[src/rtl/ramchip_pkg.sv]
// Shared types and timing defaults for the ramchip SRAM initiator.
package ramchip_pkg;

    localparam int PHASE_CNT_W = 4;

    localparam int DEF_SETUP_CYCLES  = 1;
    localparam int DEF_ACCESS_CYCLES = 2;
    localparam int DEF_HOLD_CYCLES   = 1;

    typedef enum logic [2:0] {
        IDLE,
        SETUP,
        ACCESS,
        HOLD,
        ERR
    } state_t;

endpackage

[src/rtl/ramchip_phase_timer.sv]
// Loadable down-counter timing one strobe phase; done at zero.
module ramchip_phase_timer
    import ramchip_pkg::*;
(
    input  logic                   clk,
    input  logic                   rst_n,
    input  logic                   load,
    input  logic [PHASE_CNT_W-1:0] load_val,
    output logic                   done
);

    logic [PHASE_CNT_W-1:0] cnt;

    always_ff @(posedge clk or negedge rst_n) begin
        if (!rst_n) begin
            cnt <= '0;
        end else if (load) begin
            cnt <= load_val;
        end else if (cnt != '0) begin
            cnt <= cnt - 1'b1;
        end
    end

    assign done = (cnt == '0);

endmodule

[src/rtl/ramchip_ctrl.sv]
// Synchronous initiator sequencing CS/WE/OE strobes for an async SRAM.
module ramchip_ctrl
    import ramchip_pkg::*;
#(
    parameter int ADDRESS_SIZE  = 64,
    parameter int WORD_SIZE     = 32,
    parameter int SETUP_CYCLES  = DEF_SETUP_CYCLES,
    parameter int ACCESS_CYCLES = DEF_ACCESS_CYCLES,
    parameter int HOLD_CYCLES   = DEF_HOLD_CYCLES
) (
    input  logic                    clk,
    input  logic                    rst_n,
    input  logic                    req_valid,
    output logic                    req_ready,
    input  logic                    req_we,
    input  logic [ADDRESS_SIZE-1:0] req_addr,
    input  logic [WORD_SIZE-1:0]    req_wdata,
    output logic                    resp_valid,
    output logic [WORD_SIZE-1:0]    resp_rdata,
    output logic                    resp_err,
    output logic [ADDRESS_SIZE-1:0] ram_address,
    output logic [WORD_SIZE-1:0]    ram_wdata,
    input  logic [WORD_SIZE-1:0]    ram_rdata,
    output logic                    ram_cs_n,
    output logic                    ram_we_n,
    output logic                    ram_oe_n
);

    localparam logic [PHASE_CNT_W-1:0] SETUP_LD =
        PHASE_CNT_W'(SETUP_CYCLES - 1);
    localparam logic [PHASE_CNT_W-1:0] ACCESS_LD =
        PHASE_CNT_W'(ACCESS_CYCLES - 1);
    localparam logic [PHASE_CNT_W-1:0] HOLD_LD =
        PHASE_CNT_W'(HOLD_CYCLES - 1);
    localparam logic [ADDRESS_SIZE-1:0] DEPTH =
        ADDRESS_SIZE'(ADDRESS_SIZE);

    state_t                 state;
    state_t                 state_nxt;
    logic                   we_q;
    logic [WORD_SIZE-1:0]   rdata_q;
    logic                   load;
    logic [PHASE_CNT_W-1:0] load_val;
    logic                   done;
    logic                   accept;
    logic                   in_range;
    logic                   hold_end;

    assign accept   = req_valid && req_ready;
    assign in_range = (req_addr < DEPTH);
    assign hold_end = (state == HOLD) && done;

    ramchip_phase_timer u_timer (
        .clk      (clk),
        .rst_n    (rst_n),
        .load     (load),
        .load_val (load_val),
        .done     (done)
    );

    always_ff @(posedge clk or negedge rst_n) begin
        if (!rst_n) begin
            state <= IDLE;
        end else begin
            state <= state_nxt;
        end
    end

    always_comb begin
        state_nxt = state;
        load      = 1'b0;
        load_val  = SETUP_LD;
        unique case (state)
            IDLE: begin
                if (accept) begin
                    if (in_range) begin
                        state_nxt = SETUP;
                        load      = 1'b1;
                        load_val  = SETUP_LD;
                    end else begin
                        state_nxt = ERR;
                    end
                end
            end
            SETUP: begin
                if (done) begin
                    state_nxt = ACCESS;
                    load      = 1'b1;
                    load_val  = ACCESS_LD;
                end
            end
            ACCESS: begin
                if (done) begin
                    state_nxt = HOLD;
                    load      = 1'b1;
                    load_val  = HOLD_LD;
                end
            end
            HOLD: begin
                if (done) begin
                    state_nxt = IDLE;
                end
            end
            ERR: begin
                state_nxt = IDLE;
            end
            default: begin
                state_nxt = IDLE;
            end
        endcase
    end

    // Strobes decode straight from state so reset raises them at once.
    always_comb begin
        req_ready = (state == IDLE);
        ram_cs_n  = !((state == SETUP) || (state == ACCESS)
                      || (state == HOLD));
        ram_we_n  = !((state == ACCESS) && we_q);
        ram_oe_n  = !((state == ACCESS) && !we_q);
    end

    always_ff @(posedge clk or negedge rst_n) begin
        if (!rst_n) begin
            ram_address <= '0;
            ram_wdata   <= '0;
            we_q        <= 1'b0;
            rdata_q     <= '0;
            resp_valid  <= 1'b0;
            resp_rdata  <= '0;
            resp_err    <= 1'b0;
        end else begin
            if (accept) begin
                we_q <= req_we;
            end
            if (accept && in_range) begin
                ram_address <= req_addr;
                ram_wdata   <= req_we ? req_wdata : '0;
            end
            if ((state == ACCESS) && done && !we_q) begin
                rdata_q <= ram_rdata;
            end
            resp_valid <= hold_end || (state == ERR);
            if (hold_end) begin
                resp_rdata <= we_q ? '0 : rdata_q;
                resp_err   <= 1'b0;
            end else if (state == ERR) begin
                resp_rdata <= '0;
                resp_err   <= 1'b1;
            end
        end
    end

endmodule

[config.mk]
export PLATFORM = ihp-sg13g2
export DESIGN_NAME = ramchip_ctrl
export DESIGN_NICKNAME = d
export VERILOG_FILES = /design/src/rtl/ramchip_pkg.sv /design/src/rtl/ramchip_phase_timer.sv /design/src/rtl/ramchip_ctrl.sv
export SDC_FILE = /design/constraint.sdc
export NUM_CORES = 1
export LEC_CHECK = 0
export ABC_AREA = 1
export BUFFER_PORTS_ARGS = -buffer_cell sg13g2_buf_1
export CAP_MARGIN = 10
export CORE_MARGIN = 20
export CORE_UTILIZATION = 45
export CTS_BUF_LIST = sg13g2_buf_16
export CTS_CLUSTER_DIAMETER = 40
export DETAILED_ROUTE_END_ITERATION = 8
export GPL_TIMING_DRIVEN = 0
export PLACE_DENSITY_LB_ADDON = 0.15
export SETUP_SLACK_MARGIN = 0.2
export SLEW_MARGIN = 20
export SYNTH_ARGS = -nofsm -noshare
export SYNTH_HDL_FRONTEND = slang
export SYNTH_SLANG_ARGS = --single-unit
[constraint.sdc]
create_clock -name clk -period 1 [get_ports clk]
set_input_delay 0.2 -clock clk [delete_from_list [all_inputs] [get_ports clk]]
set_output_delay 0.2 -clock clk [all_outputs]
set_load 0.01 [all_outputs]
[ihp-sg13g2_excerpts/config.mk]
# Some lines of ihp-sg13g2/config.mk
# A value set with ?= is a default, which the design's own settings replace.
export DONT_USE_CELLS += \
sg13g2_lgcp_1 \
sg13g2_sighold \
sg13g2_slgcp_1 \
sg13g2_dfrbp_2
export IO_PLACER_V ?= Metal2
export IO_PLACER_H ?= Metal3
export MIN_ROUTING_LAYER    ?= Metal2
export MAX_ROUTING_LAYER    ?= Metal5
[ihp-sg13g2_excerpts/tech.lef]
# Some lines of ihp-sg13g2/lef/sg13g2_tech.lef
LAYER Metal1
  TYPE ROUTING ;
  DIRECTION HORIZONTAL ;
  PITCH 0.42 ;
  WIDTH 0.16 ;
END Metal1
LAYER Metal2
  TYPE ROUTING ;
  DIRECTION VERTICAL ;
  PITCH 0.48 ;
  WIDTH 0.20 ;
END Metal2
LAYER Metal3
  TYPE ROUTING ;
  DIRECTION HORIZONTAL ;
  PITCH 0.42 ;
  WIDTH 0.20 ;
END Metal3
LAYER Metal4
  TYPE ROUTING ;
  DIRECTION VERTICAL ;
  PITCH 0.48 ;
  WIDTH 0.20 ;
END Metal4
LAYER Metal5
  TYPE ROUTING ;
  DIRECTION HORIZONTAL ;
  PITCH 0.42 ;
  WIDTH 0.20 ;
END Metal5
# Some lines of ihp-sg13g2/lef/sg13g2_stdcell.lef
SITE CoreSite
  CLASS CORE ;
  SIZE 0.48 BY 3.78 ;
END CoreSite
[ihp-sg13g2_excerpts/setRC.tcl]
# Some lines of ihp-sg13g2/setRC.tcl
# Resistance in kohm and capacitance in pF, per um of wire. Final timing uses extracted values instead.
set_layer_rc -layer Metal2 -resistance 2.53519E-03 -capacitance 1.69121E-04
set_layer_rc -layer Metal3 -resistance 1.54329E-03 -capacitance 1.82832E-04
set_layer_rc -layer Metal4 -resistance 6.31424E-04 -capacitance 1.66454E-04
set_layer_rc -layer Metal5 -resistance 6.84051E-04 -capacitance 8.57431E-05
set_wire_rc -signal -resistance 2.07259E-03 -capacitance 1.73072E-04
set_wire_rc -clock -resistance 2.48603E-03 -capacitance 1.44812E-04
[ihp-sg13g2_excerpts/cells.lib]
/* Excerpt of the cell library that the flow read, with its values unchanged. Cells: for some kinds
   of gate, the type with the most total area after synthesis. It also covers part of the worst
   setup path after layout. Delay tables are given for some arcs of that path. Everything else is
   left out. */
/* ihp-sg13g2/lib/sg13g2_stdcell_typ_1p20V_25C.lib */
library (sg13g2_stdcell_typ_1p20V_25C) {
  delay_model : table_lookup;
  capacitive_load_unit (1,pf);
  leakage_power_unit : "1pW";
  time_unit : "1ns";
  voltage_unit : "1V";
  input_threshold_pct_fall : 50;
  input_threshold_pct_rise : 50;
  nom_temperature : 25;
  nom_voltage : 1.2;
  output_threshold_pct_fall : 50;
  output_threshold_pct_rise : 50;
  slew_lower_threshold_pct_fall : 20;
  slew_lower_threshold_pct_rise : 20;
  slew_upper_threshold_pct_fall : 80;
  slew_upper_threshold_pct_rise : 80;
  operating_conditions (sg13g2_stdcell_typ_1p20V_25C) {
    process : 1;
    temperature : 25;
    voltage : 1.2;
  }
  lu_table_template (TIMING_DELAY_7x7ds1) {
    variable_1 : input_net_transition;
    variable_2 : total_output_net_capacitance;
  }
  cell (sg13g2_a21oi_1) {
    area : 9.072;
    cell_leakage_power : 114.477;
    pin (Y) {
      direction : "output";
      function : "!((A1*A2)+B1)";
      max_capacitance : 0.3;
    }
    pin (A1) {
      direction : "input";
      capacitance : 0.00301392;
      rise_capacitance : 0.00298592;
      fall_capacitance : 0.00304192;
    }
    pin (A2) {
      direction : "input";
      capacitance : 0.00304949;
      rise_capacitance : 0.00309582;
      fall_capacitance : 0.00300316;
    }
    pin (B1) {
      direction : "input";
      capacitance : 0.00287829;
      rise_capacitance : 0.0029488;
      fall_capacitance : 0.00280779;
    }
  }
  cell (sg13g2_buf_1) {
    area : 7.2576;
    pin (X) {
      direction : "output";
      function : "A";
      max_capacitance : 0.3;
      timing () {
        related_pin : "A";
        timing_sense : positive_unate;
        timing_type : combinational;
        cell_fall (TIMING_DELAY_7x7ds1) {
          index_1 ("0.0186, 0.0966, 0.174, 0.3294, 0.6408, 1.263, 2.5074");
          index_2 ("0.001, 0.0234, 0.039, 0.0648, 0.108, 0.18, 0.3");
          values ( \
            "0.0526983, 0.107891, 0.142774, 0.200168, 0.296146, 0.455843, 0.722237", \
            "0.0854813, 0.142136, 0.177085, 0.234525, 0.330515, 0.491617, 0.756459", \
            "0.105421, 0.163464, 0.198522, 0.256115, 0.352066, 0.511884, 0.778005", \
            "0.132725, 0.194589, 0.229552, 0.287209, 0.383192, 0.54323, 0.809102", \
            "0.16867, 0.237272, 0.27227, 0.32979, 0.425438, 0.585066, 0.851331", \
            "0.212305, 0.292907, 0.329177, 0.387075, 0.482603, 0.641712, 0.908017", \
            "0.262584, 0.362418, 0.402889, 0.463657, 0.559591, 0.719389, 0.985341" \
          );
        }
      }
    }
    pin (A) {
      direction : "input";
      capacitance : 0.00226339;
      rise_capacitance : 0.00229273;
      fall_capacitance : 0.00223405;
    }
  }
  cell (sg13g2_dfrbpq_1) {
    area : 48.9888;
    cell_leakage_power : 510.516;
    pin (Q) {
      direction : "output";
      function : "IQ";
      max_capacitance : 0.3;
    }
    pin (CLK) {
      direction : "input";
      capacitance : 0.00276968;
      rise_capacitance : 0.00296935;
      fall_capacitance : 0.00253673;
    }
    pin (D) {
      direction : "input";
      capacitance : 0.00141962;
      rise_capacitance : 0.00140953;
      fall_capacitance : 0.00142972;
    }
    pin (RESET_B) {
      direction : "input";
      capacitance : 0.00508666;
      rise_capacitance : 0.00509659;
      fall_capacitance : 0.00507838;
    }
    ff (IQ,IQN) {
      clear : "RESET_B'";
      clocked_on : "CLK";
      next_state : "D";
    }
  }
  cell (sg13g2_nand2_1) {
    area : 7.2576;
    cell_leakage_power : 81.2456;
    pin (Y) {
      direction : "output";
      function : "!(A*B)";
      max_capacitance : 0.3;
    }
    pin (A) {
      direction : "input";
      capacitance : 0.00288593;
      rise_capacitance : 0.00292764;
      fall_capacitance : 0.00284422;
    }
    pin (B) {
      direction : "input";
      capacitance : 0.00297812;
      rise_capacitance : 0.00309603;
      fall_capacitance : 0.0028602;
    }
  }
  cell (sg13g2_nor2b_1) {
    area : 9.072;
    cell_leakage_power : 130.258;
    pin (Y) {
      direction : "output";
      function : "!(A+!B_N)";
      max_capacitance : 0.3;
    }
    pin (A) {
      direction : "input";
      capacitance : 0.00292348;
      rise_capacitance : 0.00299738;
      fall_capacitance : 0.00284958;
    }
    pin (B_N) {
      direction : "input";
      capacitance : 0.00226593;
      rise_capacitance : 0.00229613;
      fall_capacitance : 0.00223574;
    }
  }
  cell (sg13g2_nor3_2) {
    area : 16.3296;
    pin (Y) {
      direction : "output";
      function : "!(A+B+C)";
      max_capacitance : 0.6;
      timing () {
        related_pin : "A";
        timing_sense : negative_unate;
        timing_type : combinational;
        cell_rise (TIMING_DELAY_7x7ds1) {
          index_1 ("0.0186, 0.0966, 0.174, 0.3294, 0.6408, 1.263, 2.5074");
          index_2 ("0.001, 0.0468, 0.078, 0.1296, 0.216, 0.36, 0.6");
          values ( \
            "0.0698204, 0.274513, 0.411829, 0.638429, 1.01783, 1.65016, 2.70379", \
            "0.0948904, 0.301871, 0.439684, 0.66699, 1.04692, 1.67923, 2.73304", \
            "0.109775, 0.323608, 0.461461, 0.688967, 1.06903, 1.70201, 2.75691", \
            "0.128533, 0.362803, 0.502901, 0.731004, 1.11134, 1.74478, 2.79978", \
            "0.149125, 0.428172, 0.57874, 0.814054, 1.19694, 1.83053, 2.88534", \
            "0.168562, 0.527175, 0.698296, 0.957682, 1.35908, 2.00138, 3.05584", \
            "0.199321, 0.666973, 0.881741, 1.18385, 1.63132, 2.31513, 3.39595" \
          );
        }
      }
    }
    pin (A) {
      direction : "input";
      capacitance : 0.00575969;
      rise_capacitance : 0.00569391;
      fall_capacitance : 0.00582547;
    }
    pin (B) {
      direction : "input";
      capacitance : 0.0057518;
      rise_capacitance : 0.00575015;
      fall_capacitance : 0.00575344;
    }
    pin (C) {
      direction : "input";
      capacitance : 0.00557185;
      rise_capacitance : 0.00574315;
      fall_capacitance : 0.00540054;
    }
  }
}
# After elaboration in Yosys (flattened, before gate mapping)
# Index checks and enable logic that the tools add are counted.
[op_classes] add_sub_neg=1 magnitude_cmp=1 eq_ne=8 muxes=20 n_reduce_logical=21
[ops] op="two-way mux 32 bit" n=4
[ops] op="less-than comparator 64 x 7 -> 1 bit (second input constant)" n=1
[ops] op="two-way mux 3 bit" n=5
[ops] op="case mux 3 bit (4 select lines)" n=1
[ops] op="two-way mux 4 bit" n=2
[ops] op="logical AND 1 bit" n=7
[ops] op="two-way mux 1 bit" n=7
[ops] op="equality test 3 x 2 -> 1 bit (second input constant)" n=2
[ops] op="inequality test 2 bit (second input constant)" n=3
[ops] op="logical NOT 1 bit" n=4
[ops] op="logical NOT 4 bit" n=1
[ops] op="AND reduction 4 bit" n=1
[ops] op="nonzero test 2 bit" n=2
[ops] op="nonzero test 4 bit" n=1
[ops] op="subtractor 4 x 1 -> 4 bit (second input constant)" n=1
[ops] op="equality test 3 x 1 -> 1 bit (second input constant)" n=1
[ops] op="equality test 3 bit (second input constant)" n=1
[ops] op="logical NOT 3 bit" n=1
[ops] op="logical OR 1 bit" n=3
[ops] op="inequality test 2 x 1 -> 1 bit (second input constant)" n=1
[ops] op="case mux 1 bit (2 select lines)" n=1
[ops] op="OR reduction 2 bit" n=1
[totals] regBits=170 inputBits=132 word_cells=60

# Longest topological paths before layout
[depth] depth_word=5 mapped_depth=10

# By module
# Synthesis repeated with hierarchy kept, for this count alone.
[hier_totals] hier_cells=689 hier_area_um2=12896.8
[modules_own_cells] module="ramchip_ctrl" n_inst=1 cells_per_inst=663 area_each_um2=12515.7 seq_area_each_um2=8132.1
[modules_own_cells] module="ramchip_phase_timer" n_inst=1 cells_per_inst=26 area_each_um2=381.0 seq_area_each_um2=196.0

# Least setup slack after synthesis
# No wires, ideal clock.
[synth_timing] path_type="register to register" startpoint="reg state[0]" endpoint="reg ram_wdata[10]" setup_ps=119 arrival_ps=890 t_required_ps=881 path_slack_ps=-10 path_stages_with_launch=8 path_buffers=2 path_cell_list="dfrbpq_1 nor3_2 nand2_2 nor2b_1 buf_4 buf_8 nand4_1 nand2_1"
[synth_via] elab_chain_cells=3
[synth_lines] element="start, declared" line_no="ramchip_ctrl.sv:38" text="state_t state;"
[synth_lines] element="start signal, assigned" line_no="ramchip_ctrl.sv:65" text="state <= state_nxt;"
[synth_lines] element="logical NOT 3 bit" line_no="ramchip_ctrl.sv:115" text="req_ready = (state == IDLE);"
[synth_lines] element="net req_ready" line_no="ramchip_ctrl.sv:14" text="output logic req_ready,"
[synth_lines] element="logical AND 1 bit" line_no="ramchip_ctrl.sv:49" text="assign accept = req_valid && req_ready;"
[synth_lines] element="logical AND 1 bit" line_no="ramchip_ctrl.sv:135" text="if (accept && in_range) begin"
[synth_lines] element="end signal, assigned" line_no="ramchip_ctrl.sv:137" text="ram_wdata <= req_we ? req_wdata : '0;"
[synth_lines] element="end, declared" line_no="ramchip_ctrl.sv:22" text="output logic [WORD_SIZE-1:0] ram_wdata,"
# The timed path passes the listed nets, and every way through them passes these cells.
# A chain may end at the register's enable or synchronous reset.

# Worst setup path in the final report
[layout_timing] startpoint="reg u_timer.cnt[0]" endpoint="reg u_timer.cnt[3]"
[layout_via] elab_chain_cells=4 word_cells_on_any_way=8 classes_between="add/sub (1); mux (4); reduce/logical (3)"
[layout_lines] element="start, declared" line_no="ramchip_phase_timer.sv:12" text="logic [PHASE_CNT_W-1:0] cnt;"
[layout_lines] element="start signal, assigned" line_no="ramchip_phase_timer.sv:18" text="cnt <= load_val;"
[layout_lines] element="start signal, assigned" line_no="ramchip_phase_timer.sv:20" text="cnt <= cnt - 1'b1;"
[layout_lines] element="parallel branches: the longest is 4 deep, another holds subtractor 4 x 1 -> 4 bit"
# Parallel ways; which one is timed is not known. The select of a mux whose other input is x is not followed.

# Cells and area after synthesis, for the excerpt's cell types
[synth_cell_usage] cell="dfrbpq_1" n=170 area_um2=8328.1
[synth_cell_usage] cell="nand2_1" n=100 area_um2=725.8
[synth_cell_usage] cell="nor2b_1" n=63 area_um2=571.5
[synth_cell_usage] cell="a21oi_1" n=36 area_um2=326.6
[synth_cell_usage] cell="buf_1" n=9 area_um2=65.3
[synth_cell_usage] cell="nor3_2" n=3 area_um2=49.0
[synth_cell_usage] cell="other types (20)" n=268 area_um2=2507.5
[synth_cell_usage] cell="total" n=649 area_um2=12573.8

# Cell delays on the worst setup path of the routed design
# With extracted wires. A load is pins plus wire; the timer also models wire resistance, so a delay can differ from the table's value at that load.
[layout_launch] path_type="register to register" launch_clock_arrival_ns=0.2837
[layout_path_arcs] cell="dfrbpq_2" pins="CLK to Q" edges="rise to fall" input_wire_delay_ns=0.0000 in_slew_ns=0.0206 fanout=2 load_pF=0.0107 arc_delay_ns=0.1810
[layout_path_arcs] cell="nor3_2" pins="A to Y" edges="fall to rise" input_wire_delay_ns=0.0001 in_slew_ns=0.0300 fanout=2 load_pF=0.0062 arc_delay_ns=0.0966
[layout_path_arcs] cell="buf_1" pins="A to X" edges="rise to rise" input_wire_delay_ns=0.0000 in_slew_ns=0.0762 fanout=1 load_pF=0.0065 arc_delay_ns=0.0905
[layout_path_arcs] cell="buf_1" pins="A to X" edges="rise to rise" input_wire_delay_ns=0.0001 in_slew_ns=0.0373 fanout=1 load_pF=0.0039 arc_delay_ns=0.0661
[layout_path_arcs] cell="buf_1" pins="A to X" edges="rise to rise" input_wire_delay_ns=0.0000 in_slew_ns=0.0262 fanout=1 load_pF=0.0049 arc_delay_ns=0.0643
[layout_path_arcs] cell="buf_1" pins="A to X" edges="rise to rise" input_wire_delay_ns=0.0000 in_slew_ns=0.0295 fanout=1 load_pF=0.0058 arc_delay_ns=0.0684
[layout_path_arcs] cell="buf_1" pins="A to X" edges="rise to rise" input_wire_delay_ns=0.0001 in_slew_ns=0.0330 fanout=1 load_pF=0.0052 arc_delay_ns=0.0682
[layout_path_arcs] cell="buf_1" pins="A to X" edges="rise to rise" input_wire_delay_ns=0.0001 in_slew_ns=0.0309 fanout=1 load_pF=0.0054 arc_delay_ns=0.0677
[layout_path_arcs] cell="buf_1" pins="A to X" edges="rise to rise" input_wire_delay_ns=0.0000 in_slew_ns=0.0314 fanout=1 load_pF=0.0037 arc_delay_ns=0.0630
[layout_path_arcs] cell="buf_2" pins="A to X" edges="rise to rise" input_wire_delay_ns=0.0000 in_slew_ns=0.0252 fanout=1 load_pF=0.0084 arc_delay_ns=0.0705
[layout_path_arcs] cell="buf_2" pins="A to X" edges="rise to rise" input_wire_delay_ns=0.0001 in_slew_ns=0.0286 fanout=1 load_pF=0.0068 arc_delay_ns=0.0697
[layout_path_arcs] cell="buf_2" pins="A to X" edges="rise to rise" input_wire_delay_ns=0.0001 in_slew_ns=0.0259 fanout=1 load_pF=0.0065 arc_delay_ns=0.0680
[layout_path_arcs] cell="inv_2" pins="A to Y" edges="rise to fall" input_wire_delay_ns=0.0000 in_slew_ns=0.0252 fanout=2 load_pF=0.0120 arc_delay_ns=0.0323
[layout_path_arcs] cell="buf_1" pins="A to X" edges="fall to fall" input_wire_delay_ns=0.0001 in_slew_ns=0.0246 fanout=1 load_pF=0.0092 arc_delay_ns=0.0754
[layout_path_arcs] cell="nand2_2" pins="A to Y" edges="fall to rise" input_wire_delay_ns=0.0002 in_slew_ns=0.0374 fanout=1 load_pF=0.0074 arc_delay_ns=0.0350
[layout_path_arcs] cell="nor2_2" pins="B to Y" edges="rise to fall" input_wire_delay_ns=0.0001 in_slew_ns=0.0311 fanout=1 load_pF=0.0023 arc_delay_ns=0.0245
[layout_capture] arrival_ns=1.4260 t_required_ns=1.1724 path_slack_ns=-0.2536

==> metrics.yaml <==
floorplan:
  ios: 266
  die_w_microns: 207.2
  core_sq_um: 27070
  start_util: 0.4644
  tapcell.inserted: 0
  dieArea_sq_um: 42910
  dieHeight_microns: 207.2
  num_rows: 43
pwr:
  p_per_area_nw_per_um2: 945.0
  leakage_nw: 641.1
  irDropWorstVdd_v: 0.01127
worst_setup_path:
  critPathArrivalTime_ns: 1.43
  cpPeakStageDelay_ns: 0.18
  crit_type: "flop to flop"
  cp_slowest_cell: "dfrbpq_2"
  worstPathMaxFanout: 2
  path_delay_family: "buffers and inverters"
  worstReg2RegStart: "u_timer.cnt[0]"
  cp.required_ns: 1.17
  setup.worst_path.start: "u_timer.cnt[0]"
  crit_buf_inv: 12
  crit_path_frequent_cell: "buf_1"
  startpoint_type: "flop"
  cp_cell_sequence: "nor3_2 > buf_1 > buf_1 > buf_1 > buf_1 > buf_1 > buf_1 > buf_1 > buf_2 > buf_2 > buf_2 > inv_2 > buf_1 > nand2_2 > nor2_2"
  endpoint_kind: "flop"
synthesis:
  yosysTopAreaCell: "dfrbpq_1"
  ys_seq_area_frac: 0.6623
  ys_seq_elements: 170
  syn_area_sq_um: 12570
  synth_cells: 649
  yosysUniqueCellTypes: 26
  yosys-top-cells-count: "170 x dfrbpq_1, 100 x nand2_1, 72 x nor2_1, 63 x nor2b_1, 39 x inv_1"
  synthesis.nets: 781
  yosys-top-cells-area: "dfrbpq_1 66%, nand2_1 5.8%, nor2b_1 4.5%, nor2_1 4.2%, nand4_1 3.3%"
  ys_warn_count: 1
  synthFlopType: "dfrbpq_1"
  synth_most_common_cell: "dfrbpq_1"
  synth.avg_cell_area_sq_um: 19.37
  yosys.area.top_type_share: 0.6623
grt:
  grt_pass1_vias: 6486
  grt_first_pass_wirelength_mm: 48.04
  grt_overflow: 0
  antenna_found_initial: 0
  grt_usage: 0.1005
  grt_max_degree: 17
place:
  placedCellCount: 980
  io_buffers: 265
  dp_slack_ns: -0.6193
  dp_hpwl_mm: 23.38
  place_congestion: 0.5898
clock_network:
  ctsHoldBuffers: 0
  htree_levels: 5
  clkTransAtPathRegs_ns: 0.02
  cts_tree: "done"
  cts_root_buffer: "buf_16"
  ctsLongestPathBuffers: 3
  clkLatencyLatePin_ns: 0.29
  cts_buffers: 49
  cts_sinks: 170
timing:
  clock_skew_ns: 0.005483
  fin_ws_ns: -0.2536
  whs_ns: 0.08158
  hold_violations: 0
  period_needed_ns: 1.254
  setup_viol: 170
  rsz0062_at_grt: "yes"
  tns_ns: -25.06
  max_freq_mhz: 797.7
  drv_fanout: 1
  slew_headroom: 0.9030
  period_share: 1.254
  finalMaxSlewViolations: 0
  tightest_slew_ns: 0.2431
layout:
  layout-drive-gt1-share: 0.4334
  fin_cells: 1119
  area_growth_pct: 64.24
  ff_latch_area_sq_um: 8453
  antenna_cells: 0
  fillers: 1061
  multi_input_area_sq_um: 3834
  fin_nets: 1243
route:
  drt_iter0_markers: 283
  wl_per_cell_microns: 29.62
  ant_nets: 0
  wl_mm: 33.15
  avgViaCountPerCell: 5.473
  drcViolationCount: 0
  firstDrtPassIters: 4
  via_count: 6124
run_status:
  status: "complete, but fails checks"
  violations: "fanout limit, setup timing"
job:
  maxCapViolations: 0
min_path:
  hp-class: "input pin to flop"
  min-delay-start: "req_wdata[30]"
## worst reg2reg max path: stages, from the launching register on
cell	delay [ns]
dfrbpq_2	0.18
nor3_2	0.10
buf_1	0.09
buf_1	0.07
buf_1	0.06
buf_1	0.07
buf_1	0.07
buf_1	0.07
buf_1	0.06
buf_2	0.07
buf_2	0.07
buf_2	0.07
inv_2	0.03
buf_1	0.08
nand2_2	0.04
nor2_2	0.02
## where the power goes
| group | internal, mW | switching (mW) |
|---|---|---|
| Combinational | 0.226 | 0.267 |
| Clock | 7.12 | 2.62 |
| Sequential | 9.26 | 0.0175 |
| Total | 16.6 | 2.90 |
## layout by cell type, fill, tap and decap left out
master / count
buf_2: 136
nor2b_2: 19
inv_2: 5
a21o_1: 2
and2_1: 1
nand3b_1: 1
a21oi_1: 26
inv_4: 3
dfrbpq_2: 69
nor3_2: 4
inv_16: 1
inv_1: 44
nand2b_2: 1
buf_8: 47
nand4_1: 38
or2_1: 1
buf_4: 12
o21ai_1: 35
buf_1: 221
nor2_1: 41
xor2_1: 1
a21oi_2: 10
nor2_2: 33
nand2_1: 43
nand3_1: 34
dfrbpq_1: 101
nor2b_1: 44
buf_16: 86
a22oi_1: 1
nand2_2: 59
## flip-flops by register name, summed over array words and instances (netlist names)
name / cells
ram_address: 64
ram_wdata: 32
rdata_q: 32
resp_rdata: 32
u_timer.cnt: 4
state: 3
resp_err: 1
resp_valid: 1
we_q: 1
## layout make-up
class                   instances  share of cell area
flip-flops and latches        170              0.4093
repair buffers                411              0.2292
multi-input cells             394              0.1856
clock buffers                  49              0.1076
plain buffers                  42             0.05157
inverters                      43             0.01397
clock inverters                10            0.002636
## kinds of logic after synthesis
logic type	share of synthesized area
and+or+nand+nor	0.2139
DFF	0.6623
buffers and inverters	0.06854
AOI/OAI and AO/OA	0.05411
xor gates and xnor gates	0.001154
## per-stage QoR
stage | cell area (sq um) | util | power [mW]
5_1_grt | 20650 | 0.7628 | 19.94
3_5_place_dp | 15220 | 0.5620 | 9.715
6_report | 20650 | 0.7628 | 19.52
4_1_cts | 19610 | 0.7244 | 19.53
3_3_place_gp | 14740 | 0.5443 | 9.778
2_1_floorplan | 12810 | - | 9.443
## metal layers
layer / wire length, microns / vias to the layer above / track usage
Metal5: 0 / - / 0
Metal4: 863 / 0 / 0
Metal3: 13700 / 113 / 0.1524
Metal2: 18590 / 2822 / 0.2619
Metal1: - / 3189 / -
## final timing paths
kind	to	slack, ns	depth (start not counted)
setup reg to reg	u_timer.cnt[3]	-0.25	15
hold reg to reg	ram_address[54]	0.27	1
min in group asynchronous	u_timer.cnt[1]	0.43	3
setup / recovery	u_timer.cnt[3]	-0.25	15
max in group asynchronous	ram_address[55]	0.26	5
hold / removal	ram_wdata[30]	0.08	3
## timing repair
item / in CTS / in global routing
endpoints found under the setup margin: 276 / 347
endpoints found under the hold margin: 0 / 0
pin swaps: 47 / 23
setup buffers: 59 / 21
gates resized for setup: 281 / 223
No activity file was read; power rests on OpenSTA's default activity.
